--- config.mk ---
export PLATFORM = ihp-sg13g2
export DESIGN_NAME = alu_req_responder
export DESIGN_NICKNAME = d
export VERILOG_FILES = /design/src/rtl/alu_pkg.sv /design/src/rtl/alu_rsp_fifo.sv /design/src/rtl/alu_req_responder.sv
export SDC_FILE = /design/constraint.sdc
export NUM_CORES = 1
export LEC_CHECK = 0
export BUFFER_PORTS_ARGS = -buffer_cell sg13g2_buf_2
export CORE_MARGIN = 20
export CORE_UTILIZATION = 53
export CTS_CLUSTER_SIZE = 8
export DETAILED_ROUTE_END_ITERATION = 8
export HOLD_SLACK_MARGIN = 0.06
export PLACE_DENSITY = 0.74
export SYNTH_ARGS = -nofsm -noshare
export SYNTH_HDL_FRONTEND = slang
export SYNTH_SLANG_ARGS = --single-unit
--- constraint.sdc ---
create_clock -name clk -period 1.14 [get_ports clk]
set_input_delay 0.228 -clock clk [delete_from_list [all_inputs] [get_ports clk]]
set_output_delay 0.228 -clock clk [all_outputs]
set_load 0.1 [all_outputs]
--- src/rtl/alu_pkg.sv ---
// Shared ALU definitions: op encodings, response-entry layout and the compute function.
package alu_pkg;

    localparam int unsigned ALU_WIDTH = 4;

    localparam logic [1:0] OP_ADD = 2'b00;
    localparam logic [1:0] OP_SUB = 2'b01;
    localparam logic [1:0] OP_AND = 2'b10;
    localparam logic [1:0] OP_OR  = 2'b11;

    typedef struct packed {
        logic [ALU_WIDTH-1:0] ans;
        logic                 carry;
        logic                 zero;
    } rsp_entry_t;

    // Arithmetic runs one bit wider than the operands; the top bit is carry/borrow.
    function automatic rsp_entry_t alu_compute(input logic [ALU_WIDTH-1:0] a,
                                               input logic [ALU_WIDTH-1:0] b,
                                               input logic [1:0]           op);
        logic [ALU_WIDTH:0] wide;
        rsp_entry_t         res;
        unique case (op)
            OP_ADD:  wide = {1'b0, a} + {1'b0, b};
            OP_SUB:  wide = {1'b0, a} - {1'b0, b};
            OP_AND:  wide = {1'b0, a & b};
            default: wide = {1'b0, a | b};
        endcase
        res.ans   = wide[ALU_WIDTH-1:0];
        res.carry = wide[ALU_WIDTH];
        res.zero  = (wide[ALU_WIDTH-1:0] == '0);
        return res;
    endfunction

endpackage

--- src/rtl/alu_rsp_fifo.sv ---
// Generic synchronous FIFO; read data is forced to zero while empty.
module alu_rsp_fifo #(
    parameter int unsigned DataWidth = 6,
    parameter int unsigned Depth     = 4
) (
    input  logic                 clk_i,
    input  logic                 rst_ni,
    input  logic                 push_i,
    input  logic [DataWidth-1:0] wdata_i,
    input  logic                 pop_i,
    output logic [DataWidth-1:0] rdata_o,
    output logic                 full_o,
    output logic                 empty_o
);

    localparam int unsigned PtrW = $clog2(Depth);

    logic [DataWidth-1:0] mem_q [Depth];
    logic [PtrW-1:0]      wptr_q, wptr_d;
    logic [PtrW-1:0]      rptr_q, rptr_d;
    logic [PtrW:0]        count_q, count_d;

    assign full_o  = (count_q == (PtrW+1)'(Depth));
    assign empty_o = (count_q == '0);
    assign rdata_o = empty_o ? '0 : mem_q[rptr_q];

    // Next-state pointers and occupancy; push and pop together leave count unchanged.
    always_comb begin
        wptr_d  = push_i ? wptr_q + PtrW'(1) : wptr_q;
        rptr_d  = pop_i  ? rptr_q + PtrW'(1) : rptr_q;
        count_d = count_q;
        unique case ({push_i, pop_i})
            2'b10:   count_d = count_q + (PtrW+1)'(1);
            2'b01:   count_d = count_q - (PtrW+1)'(1);
            default: count_d = count_q;
        endcase
    end

    // Pointer and occupancy state; reset drops every entry at once.
    always_ff @(posedge clk_i or negedge rst_ni) begin
        if (!rst_ni) begin
            wptr_q  <= '0;
            rptr_q  <= '0;
            count_q <= '0;
        end else begin
            wptr_q  <= wptr_d;
            rptr_q  <= rptr_d;
            count_q <= count_d;
        end
    end

    // Storage needs no reset: reads are masked by empty_o.
    always_ff @(posedge clk_i) begin
        if (push_i) begin
            mem_q[wptr_q] <= wdata_i;
        end
    end

endmodule

--- src/rtl/alu_req_responder.sv ---
// Flow-controlled ALU service: requests are computed on accept and queued as responses.
module alu_req_responder
    import alu_pkg::*;
#(
    // Must match alu_pkg::ALU_WIDTH, which sizes the response entry.
    parameter int unsigned WIDTH = ALU_WIDTH,
    parameter int unsigned DEPTH = 4,
    parameter int unsigned CNTW  = 8
) (
    input  logic             clk,
    input  logic             rst_n,
    input  logic             req_valid,
    output logic             req_ready,
    input  logic [WIDTH-1:0] req_a,
    input  logic [WIDTH-1:0] req_b,
    input  logic [1:0]       req_op,
    output logic             rsp_valid,
    input  logic             rsp_ready,
    output logic [WIDTH-1:0] rsp_ans,
    output logic             rsp_carry,
    output logic             rsp_zero,
    output logic [CNTW-1:0]  op_count,
    output logic             busy
);

    rsp_entry_t      wr_entry;
    rsp_entry_t      rd_entry;
    logic            fifo_full;
    logic            fifo_empty;
    logic            push;
    logic            pop;
    logic [CNTW-1:0] op_count_q, op_count_d;

    // A pop in the same cycle frees a slot, so a full FIFO can still accept.
    always_comb begin
        rsp_valid = !fifo_empty;
        pop       = rsp_valid && rsp_ready;
        req_ready = !fifo_full || pop;
        push      = req_valid && req_ready;
        wr_entry  = alu_compute(req_a, req_b, req_op);
        op_count_d = pop ? op_count_q + CNTW'(1) : op_count_q;
    end

    alu_rsp_fifo #(
        .DataWidth($bits(rsp_entry_t)),
        .Depth    (DEPTH)
    ) u_fifo (
        .clk_i  (clk),
        .rst_ni (rst_n),
        .push_i (push),
        .wdata_i(wr_entry),
        .pop_i  (pop),
        .rdata_o(rd_entry),
        .full_o (fifo_full),
        .empty_o(fifo_empty)
    );

    // Completed-response counter, wraps without saturating.
    always_ff @(posedge clk or negedge rst_n) begin
        if (!rst_n) begin
            op_count_q <= '0;
        end else begin
            op_count_q <= op_count_d;
        end
    end

    assign rsp_ans   = rd_entry.ans;
    assign rsp_carry = rd_entry.carry;
    assign rsp_zero  = rd_entry.zero;
    assign op_count  = op_count_q;
    assign busy      = !fifo_empty;

endmodule

==> flow_summary.json, run 1 <==
{
  "routedWlPerCell_um": 20.3,
  "critPathKind": "flop to output port",
  "crit_family": "flip-flops",
  "ys_seq_elements": 39,
  "ys_warn_count": 1,
  "hold_viol": 0,
  "reg2reg_depth": 8,
  "areaGrowthSynthToFinish_pct": 34.9,
  "synth_top_flop_cell": "dfrbpq_1",
  "outcome": "finished, violations left",
  "grt-ovfl-total": 0,
  "ctsHtreeMaxLevel": 3,
  "taps": 0,
  "clockRootBuffer": "buf_4",
  "drt_first_pass_iters": 4,
  "gp_congestion": 0.495,
  "dieArea_um2": 16800,
  "maxCapViolCount": 0,
  "synth_area_per_cell_um2": 16.3,
  "ir_drop_mv": 6.62,
  "io_pins": 31,
  "r2r_start": "u_fifo.count_q[1]",
  "crit_path_end_kind": "output port",
  "finalWirelength_um": 7780,
  "intPower_uw": 4810,
  "r2r_slack_ns": 0.06,
  "worst_slack_ns": -0.0592,
  "netSwitchingPower_uw": 2540,
  "synthCells": 262,
  "diodes": 0,
  "setup_tns_ns": -0.275,
  "grt_setup_unrepaired": "yes",
  "clkLatencyLatePin_ns": 0.22,
  "metal3_length_um": 3120,
  "dr_total_vias": 2122,
  "grt_pass1_wl_um": 12200,
  "design_area_um2": 5750,
  "fillers": 352,
  "critPathBufInv": 2,
  "combPwrFrac_pct": 50.4,
  "rows": 23,
  "required_ns": 0.91,
  "setup_viol": 6,
  "vias_per_cell": 5.53,
  "setup.worst_path.start_class": "flop",
  "path_cells": "buf_16 > mux4_1 > nor2b_2 > buf_16",
  "grt_pass1_vias": 2076,
  "netlist.area_leader.share_pct": 44.8,
  "track_usage_pct": 6.29,
  "slew_viol_final": 0,
  "nets": 394,
  "numCtsBuffers": 9,
  "critPathMaxFanout": 7,
  "wl_metal2_um": 4530,
  "slew_headroom_pct": 91.2,
  "ys_types": 32,
  "drive_gt1_share_pct": 23.2,
  "drv_fanout": 0,
  "crit_cells": 4,
  "hp-class": "primary input to async pin",
  "yosysTopAreaCell": "dfrbpq_1",
  "p_leak_uw": 0.168,
  "sw_frac_of_total_pct": 34.5,
  "fin_worst_skew_ns": 0.00818,
  "seq_power_share_pct": 40.6,
  "endpoint": "rsp_zero",
  "core_um2": 7760,
  "netlist_top_cells_area": "dfrbpq_1, o21ai_1, mux4_1",
  "max_stage_delay_ns": 0.20,
  "cp_common_cell": "buf_16",
  "post-dp-hpwl_um": 5920,
  "dieHeight_um": 130,
  "cts.sinks": 39,
  "min_period_ns": 1.20,
  "p_clk_share_pct": 9.0,
  "ant_nets": 0,
  "reg2reg_to": "u_fifo.mem_q[0][5]",
  "post_dp_cell_area_um2": 5390,
  "clkSlewWorstSetupHoldPaths_ns": 0.04,
  "total_power_uw": 7350,
  "die_w_um": 130,
  "tightestPinTransition_ns": 0.219,
  "slowest_stage": "dfrbpq_2",
  "fin_crit_sh_pct": 105,
  "wl_metal4_um": 125,
  "crit_start": "u_fifo.rptr_q[0]",
  "ys_seq_area_share_pct": 44.8,
  "cp.arrival_ns": 0.97,
  "power_density_nw_per_um2": 1280,
  "drt_iter0_drc": 96,
  "violations": "setup timing",
  "initial_core_util_pct": 54.9,
  "grt_antenna_before_repair": 0,
  "synth_area_um2": 4260,
  "port_buffers": 30,
  "fmax_ghz": 0.834,
  "grt_max_degree": 9,
  "drc": 0,
  "cts_max_path_buffers": 2,
  "cts_tree": "built"
}
[per-layer routing]
metal / track usage, % / part of all wire [%] / up-vias
Metal3: 9.47 / 40 / 28
Metal4: 0 / 1.6 / 0
Metal2: 16.6 / 58 / 944
Metal1: - / - / 1150
Metal5: 0 / 0 / -
[layout by cell type (no fill, tap or decap), types with 2 or more instances in the layout]
master and count:
inv_2 4, nand4_1 6, buf_16 10, mux2_1 7, nand2_2 3, dfrbpq_1 32, inv_1 7, xnor2_1 8
nand2b_1 11, nor3_1 6, nor2b_2 7, buf_2 30, or2_1 7, buf_4 13, a21o_1 2, or2_2 2
a22oi_1 7, buf_1 54, nor2_2 3, and3_1 2, nor2b_1 3, nor2_1 16, a21oi_1 6, mux4_1 6
and2_1 2, xor2_1 9, tiehi 24, nand2_1 28, buf_8 4, nand3_1 20, o21ai_1 29, nor3_2 4
dfrbpq_2 7
[worst register-to-register path: stages, from the launching register on]
cell	delay [ns]
dfrbpq_2	0.20
or2_1	0.12
o21ai_1	0.16
nor2_2	0.09
nand2b_1	0.08
buf_2	0.13
buf_8	0.09
nor2_1	0.03
a22oi_1	0.07
[power groups by stage]
| stage | Sequential, µW | Combinational (µW) | Clock [µW] |
|---|---|---|---|
| after global placement | 2960 | 3540 | 0 |
| after CTS | 2960 | 3640 | 675 |
| after floorplan | 3220 | 2000 | 0 |
| final | 2990 | 3710 | 660 |
| after detailed placement | 2980 | 3590 | 0 |
| after global routing | 3040 | 3880 | 730 |
[per-stage QoR]
stage | instances | utilization [%] | hold WS (ns) | setup slack [ns]
global route | 384 | 74.0 | 0.236 | -0.118
global placement | 361 | 69.4 | 0.269 | -0.208
CTS | 377 | 72.0 | 0.253 | -0.0808
floorplan | 285 | - | 0.262 | -0.157
finish | 384 | 74.0 | 0.259 | -0.0592
detailed placement | 361 | 69.4 | 0.276 | -0.239
[registers in the layout (all words and copies together), names as in the netlist]
name / cells
u_fifo.wptr_q: 2
op_count: 8
u_fifo.mem_q: 24
u_fifo.count_q: 3
u_fifo.rptr_q: 2
[cell usage after synthesis (2+ instances only)]
library cell,count
xor2_1,9
nor3_1,8
buf_2,2
nor3_2,2
and2_1,3
mux4_1,6
nand4_1,6
nand2b_1,11
mux2_1,7
dfrbpq_1,39
buf_8,4
xnor2_1,8
a22oi_1,7
buf_1,6
a21o_1,2
a21oi_1,6
or2_1,9
inv_1,10
o21ai_1,29
nand3_1,20
nor2_1,18
and3_1,2
nand2_1,31
nor2b_1,9
[final cells by class]
cell class,instances,area (µm²),share of cell area (%)
Sequential cell,39,1920,33.5
Clock buffer,14,167,2.90
Clock inverter,1,5.44,0.0947
Inverter,11,72.6,1.26
Tie cell,24,174,3.03
Multi-Input combinational cell,198,2170,37.8
Timing Repair Buffer,97,1230,21.5
[timing repair]
item | CTS | global route
cloned | 0 | 0
pin swaps | 0 | 14
setup buffers | 1 | 7
endpoints found under the setup margin | 9 | 27
resized for setup | 4 | 16
hold buffers | 0 | 0
[how the worst min path moves through the flow]
stage | startpoint | endpoint | slack [ns] | depth (start not counted)
5_1_grt | rst_n | u_fifo.count_q[2] | 0.24 | 1
3_5_place_dp | op_count[0] | op_count[0] | 0.28 | 1
6_report | rst_n | u_fifo.count_q[2] | 0.26 | 1
3_3_place_gp | op_count[7] | op_count[7] | 0.27 | 1
4_1_cts | rst_n | u_fifo.count_q[0] | 0.25 | 1
2_1_floorplan | u_fifo.mem_q[1][0] | u_fifo.mem_q[1][0] | 0.26 | 2
[cell families (layout without fill, tap and decap cells)]
family                 Yosys count  after routing  share of synthesized area (%)
AND/OR/NAND/NOR                123            123                           25.2
AO/OA/AOI/OAI                   45             45                           10.2
other                            1             24                          0.170
XOR/XNOR                        17             17                           5.79
multiplexers                    13             13                           8.35
buffers and inverters           24            123                           5.45
flip-flops                      39             39                           44.8
Power figures use the tool's default switching activity.
==> run 2, diff against run 1 <==
Settings changed: ABC_AREA from default to 1, CORE_UTILIZATION 53 to 52, PLACE_DENSITY 0.74 to 0.73.
==> flow_summary.json, run 2 <==
{
  "outcome": "finished, violations left",
  "violations": "setup timing",
  "slew_viol_final": 0,
  "clkSlewWorstSetupHoldPaths_ns": 0.04,
  "setup.worst_path.start_class": "flop",
  "yosysMostFrequentCell": "dfrbpq_1",
  "ys_seq_elements": 39,
  "path_cells": "inv_4 > buf_8 > buf_1 > o21ai_1 > a21oi_2 > buf_16",
  "io_pins": 31,
  "max_stage_delay_ns": 0.21,
  "min_period_ns": 1.19,
  "r2r_start": "u_fifo.count_q[0]",
  "grt-ovfl-total": 0,
  "setup_tns_ns": -0.189,
  "wl_metal2_um": 4320,
  "tightestPinTransition_ns": 0.221,
  "stdcell_count": 389,
  "synthCells": 272,
  "netlist_top_cells_area": "dfrbpq_1, a21oi_1, nand2_1",
  "synth_area_um2": 3940,
  "clkLatencyLatePin_ns": 0.23,
  "dp.cells": 360,
  "setup_viol": 9,
  "drv_fanout": 0,
  "ys_types": 25,
  "combPwrFrac_pct": 52.9,
  "crit_family": "buffers and inverters",
  "crit_cells": 6,
  "post-dp-hpwl_um": 5650,
  "fmax_ghz": 0.843,
  "grt_pass1_wl_um": 11700,
  "maxCapViolCount": 0,
  "p_clk_share_pct": 8.4,
  "critPathBufInv": 4,
  "cp.arrival_ns": 0.96,
  "fin_crit_sh_pct": 104,
  "final_common_cell": "buf_1",
  "cts.sinks": 39,
  "initial_core_util_pct": 54.6,
  "dr_total_vias": 2035,
  "design_area_um2": 5630,
  "power_density_nw_per_um2": 1390,
  "gr-usage-metal4_pct": 0.148,
  "intPower_uw": 4890,
  "mostFrequentLayoutCells": "buf_1, dfrbpq_1, inv_1, nand2_1",
  "dieArea_um2": 16200,
  "ir_drop_mv": 16.3,
  "required_ns": 0.91,
  "grt_max_degree": 9,
  "crit_start": "u_fifo.rptr_q[0]",
  "post_dp_cell_area_um2": 5070,
  "top_register": "u_fifo.mem_q",
  "track_usage_pct": 6.51,
  "grtUsagemetal3_pct": 9.85,
  "slowest_stage": "dfrbpq_2",
  "endpoint": "rsp_zero",
  "synth_area_per_cell_um2": 14.5,
  "reg2reg_to": "u_fifo.mem_q[0][3]",
  "grt_pass1_vias": 2015,
  "critPathKind": "flop to output port",
  "clockRootBuffer": "buf_4",
  "crit_path_end_kind": "output port",
  "rows": 22,
  "slew_headroom_pct": 91.2,
  "synth_top_flop_cell": "dfrbpq_1",
  "die_w_um": 127,
  "routedWlPerCell_um": 19.2,
  "grt_antenna_before_repair": 0,
  "port_buffers": 30,
  "metal3_length_um": 2990,
  "grt_setup_unrepaired": "yes",
  "ctsHoldBuffers": 0,
  "p_leak_uw": 0.148,
  "dieHeight_um": 127,
  "drive_gt1_share_pct": 31.6,
  "sw_frac_of_total_pct": 37.5,
  "wl_metal4_um": 175,
  "r2r_slack_ns": 0.07,
  "areaGrowthSynthToFinish_pct": 42.8,
  "ctsHtreeMaxLevel": 3,
  "drt_first_pass_iters": 4,
  "total_power_uw": 7820,
  "core_um2": 7220,
  "critPathMaxFanout": 6,
  "vias_per_cell": 5.23,
  "yosysTopAreaCell": "dfrbpq_1",
  "fin_worst_skew_ns": 0.00580,
  "diodes": 0,
  "numCtsBuffers": 9,
  "gp_congestion": 0.500,
  "grt-busiest-layer": "Metal2",
  "drc": 0,
  "largest_reg_flops": 24,
  "synthTopCellsByCount": "dfrbpq_1, inv_1, nand2_1, a21oi_1, nor2_1",
  "worst_slack_ns": -0.0465,
  "ant_nets": 0,
  "netlist.area_leader.share_pct": 48.4,
  "netSwitchingPower_uw": 2930,
  "cts_tree": "built",
  "hold_viol": 0,
  "finalWirelength_um": 7480,
  "seq_power_share_pct": 38.8,
  "drt_iter0_drc": 91,
  "hp-class": "primary input to async pin",
  "gr-usage-metal2_pct": 16.9,
  "nets": 399,
  "place_ws_ns": -0.239,
  "reg2reg_depth": 9,
  "taps": 0,
  "ys_seq_area_share_pct": 48.4,
  "ys_warn_count": 1,
  "cts_max_path_buffers": 2
}
[run 2: cell types whose count changed after synthesis, sizes merged, moves of 8 or more]
cell,before,now
nand2,31,39
or2,9,0
nor2,19,29
a21oi,6,35
o21ai,29,18
inv,11,37
[run 2: area by class of cell]
class                      instances  area, µm²
tie                               24        174
clock inverter                     1       5.44
inverter                          37        256
clock buffer                      14        167
fill                             302       1590
multi-input combinational        187       1890
timing repair buffer              87       1220
sequential                        39       1920
[run 2: cells by family after synthesis]
group                  synth area share, %
AND/OR/NAND/NOR                       25.2
AO/OA/AOI/OAI                         13.5
buffers and inverters                 6.85
flip-flops                            48.4
XOR/XNOR                              5.89
other                                0.184
[run 2: how the worst min path moves through the flow]
stage                         endpoint  cells after the start          startpoint
floorplan           u_fifo.mem_q[1][5]                      2  u_fifo.mem_q[1][5]
finish                u_fifo.wptr_q[1]                      1               rst_n
detailed placement         op_count[2]                      1         op_count[2]
global placement           op_count[7]                      1         op_count[7]
global route          u_fifo.wptr_q[1]                      1               rst_n
CTS                   u_fifo.wptr_q[1]                      1               rst_n
[run 2: power by group through the flow]
stage	combinational, µW	sequential [µW]	clock (µW)
floorplan	2020	3380	0
global placement	3790	3020	0
detailed placement	3840	3040	0
CTS	3950	3030	666
global route	4360	3080	716
finish	4130	3030	654
[run 2: stage by stage]
stage	hold WS [ns]	util [%]
finish	0.200	78.0
floorplan	0.266	-
global placement	0.269	70.2
detailed placement	0.275	70.2
global route	0.182	78.0
CTS	0.192	73.5
[run 2: what timing repair did]
action	in CTS	in global routing
setup buffers	1	13
setup endpoints to repair	9	28
gates resized for setup	12	28
pin swaps	4	24
[run 2: per-layer routing]
layer	vias up	share of wire (%)
Metal4	0	2.3
Metal5	-	0
Metal1	1106	-
Metal2	899	58
Metal3	30	40
==> run 3, diff against run 2 <==
Settings changed: CELL_PAD_IN_SITES_DETAIL_PLACEMENT from default to 1, CELL_PAD_IN_SITES_GLOBAL_PLACEMENT from default to 1, CORE_UTILIZATION 52 to 41, PLACE_DENSITY 0.73 to 0.74.
==> flow_summary.json, run 3 (synthesis gave the netlist of run 2 again) <==
{
  "critPathMaxFanout": 4,
  "slowest_stage": "dfrbpq_2",
  "drt_iter0_drc": 74,
  "slew_headroom_pct": 91.4,
  "finalWirelength_um": 8620,
  "cp.arrival_ns": 0.97,
  "ir_drop_mv": 15.7,
  "grt_pass1_vias": 2095,
  "fin_crit_sh_pct": 105,
  "critPathBufInv": 3,
  "cts_max_path_buffers": 2,
  "post_dp_cell_area_um2": 5020,
  "fin_worst_skew_ns": 0.00308,
  "drc": 0,
  "grt_pass1_wl_um": 13100,
  "drive_gt1_share_pct": 33.8,
  "total_power_uw": 8000,
  "areaGrowthSynthToFinish_pct": 44.5,
  "io_pins": 31,
  "grt_setup_unrepaired": "yes",
  "wl_metal4_um": 47,
  "die_w_um": 138,
  "setup_viol": 7,
  "track_usage_pct": 6.08,
  "mostFrequentLayoutCells": "buf_1, dfrbpq_1, inv_1, nand2_1, tiehi",
  "drt_first_pass_iters": 4,
  "worst_slack_ns": -0.0607,
  "min_period_ns": 1.20,
  "critPathKind": "flop to output port",
  "dieArea_um2": 19100,
  "gp_congestion": 0.490,
  "vias_per_cell": 5.16,
  "metal3_length_um": 3210,
  "final_util_pct": 61.6,
  "nets": 398,
  "path_cells": "inv_4 > buf_8 > nand2b_1 > nand3_1 > a21oi_2 > buf_16",
  "max_stage_delay_ns": 0.21,
  "power_density_nw_per_um2": 1400,
  "outcome": "finished, violations left",
  "drv_fanout": 0,
  "core_um2": 9250,
  "post-dp-hpwl_um": 6040,
  "port_buffers": 30,
  "cts.sinks": 39,
  "initial_core_util_pct": 42.6,
  "taps": 0,
  "numCtsBuffers": 9,
  "clkSlewWorstSetupHoldPaths_ns": 0.04,
  "maxCapViolCount": 0,
  "grt-ovfl-total": 0,
  "fmax_ghz": 0.833,
  "largest_reg_flops": 24,
  "violations": "setup timing",
  "crit_path_end_kind": "output port",
  "setup.worst_path.start_class": "flop",
  "crit_family": "buffers and inverters",
  "rows": 25,
  "slew_viol_final": 0,
  "required_ns": 0.91,
  "cts_tree": "built",
  "p_leak_uw": 0.224,
  "hp-class": "primary input to async pin",
  "final_common_cell": "buf_1",
  "ctsHtreeMaxLevel": 3,
  "diodes": 0,
  "ant_nets": 0,
  "grt_max_degree": 9,
  "routedWlPerCell_um": 22.2,
  "clkLatencyLatePin_ns": 0.23,
  "fillers": 630,
  "dr_total_vias": 2003,
  "hold_viol": 0,
  "top_register": "u_fifo.mem_q",
  "grt_antenna_before_repair": 0,
  "design_area_um2": 5700,
  "wl_metal2_um": 5360,
  "clockRootBuffer": "buf_4",
  "tightestPinTransition_ns": 0.214,
  "dieHeight_um": 138
}
[run 3: cell type report]
class,instances,area [µm²],share of cell area [%]
timing repair buffer,86,1240,21.7
inverter,37,258,4.52
sequential,39,1920,33.7
multi-input combinational,187,1930,33.9
clock buffer,14,167,2.93
tie,24,174,3.06
clock inverter,1,5.44,0.0955
[run 3: repair_timing]
item | CTS | global route
resized for setup | 26 | 29
hold buffers | 0 | 0
pin swaps | 5 | 28
endpoints found under the setup margin | 8 | 31
gates cloned | 0 | 0
setup buffers | 5 | 13
[run 3: per-layer routing]
layer | up-vias | global-route usage, % | part of all wire, %
Metal4 | 0 | 0 | 0.55
Metal2 | 881 | 16.6 | 62
Metal1 | 1110 | - | -
Metal3 | 12 | 8.72 | 37
Metal5 | - | 0 | 0
[run 3: path summary, 6_finish.rpt]
path | from | to | slack [ns] | cells after the start
max | u_fifo.rptr_q[0] | rsp_zero | -0.06 | 6
min | rst_n | u_fifo.wptr_q[1] | 0.21 | 1
max reg2reg | u_fifo.count_q[1] | op_count[7] | 0 | 11
min reg2reg | op_count[7] | op_count[7] | 0.28 | 1
max in group asynchronous | rst_n | op_count[6] | 0.67 | 2
min in group clk | req_valid | u_fifo.wptr_q[1] | 0.26 | 4
[run 3: per-stage QoR]
stage | setup WS (ns) | instances | hold WS [ns] | setup TNS [ns]
floorplan | -0.449 | 295 | 0.266 | -11.78
finish | -0.0607 | 388 | 0.207 | -0.258
CTS | -0.0571 | 377 | 0.194 | -0.297
detailed placement | -0.230 | 357 | 0.276 | -3.34
global route | -0.144 | 388 | 0.182 | -1.91
global placement | -0.190 | 357 | 0.270 | -2.68
[run 3: where the power goes]
group / switching (µW) / internal, µW
registers: 279 / 2750
logic: 2440 / 1860
clock network: 331 / 341
[run 3: worst register-to-register path, stage by stage, from the launching register on]
cell and delay (ns):
dfrbpq_2 0.20, nor2_2 0.04, inv_2 0.04, nor2_2 0.05
buf_1 0.08, nor3_2 0.10, nand2_2 0.08, nor2b_2 0.06
nand3_1 0.12, nor2b_2 0.08, nand2_1 0.07, xnor2_1 0.09
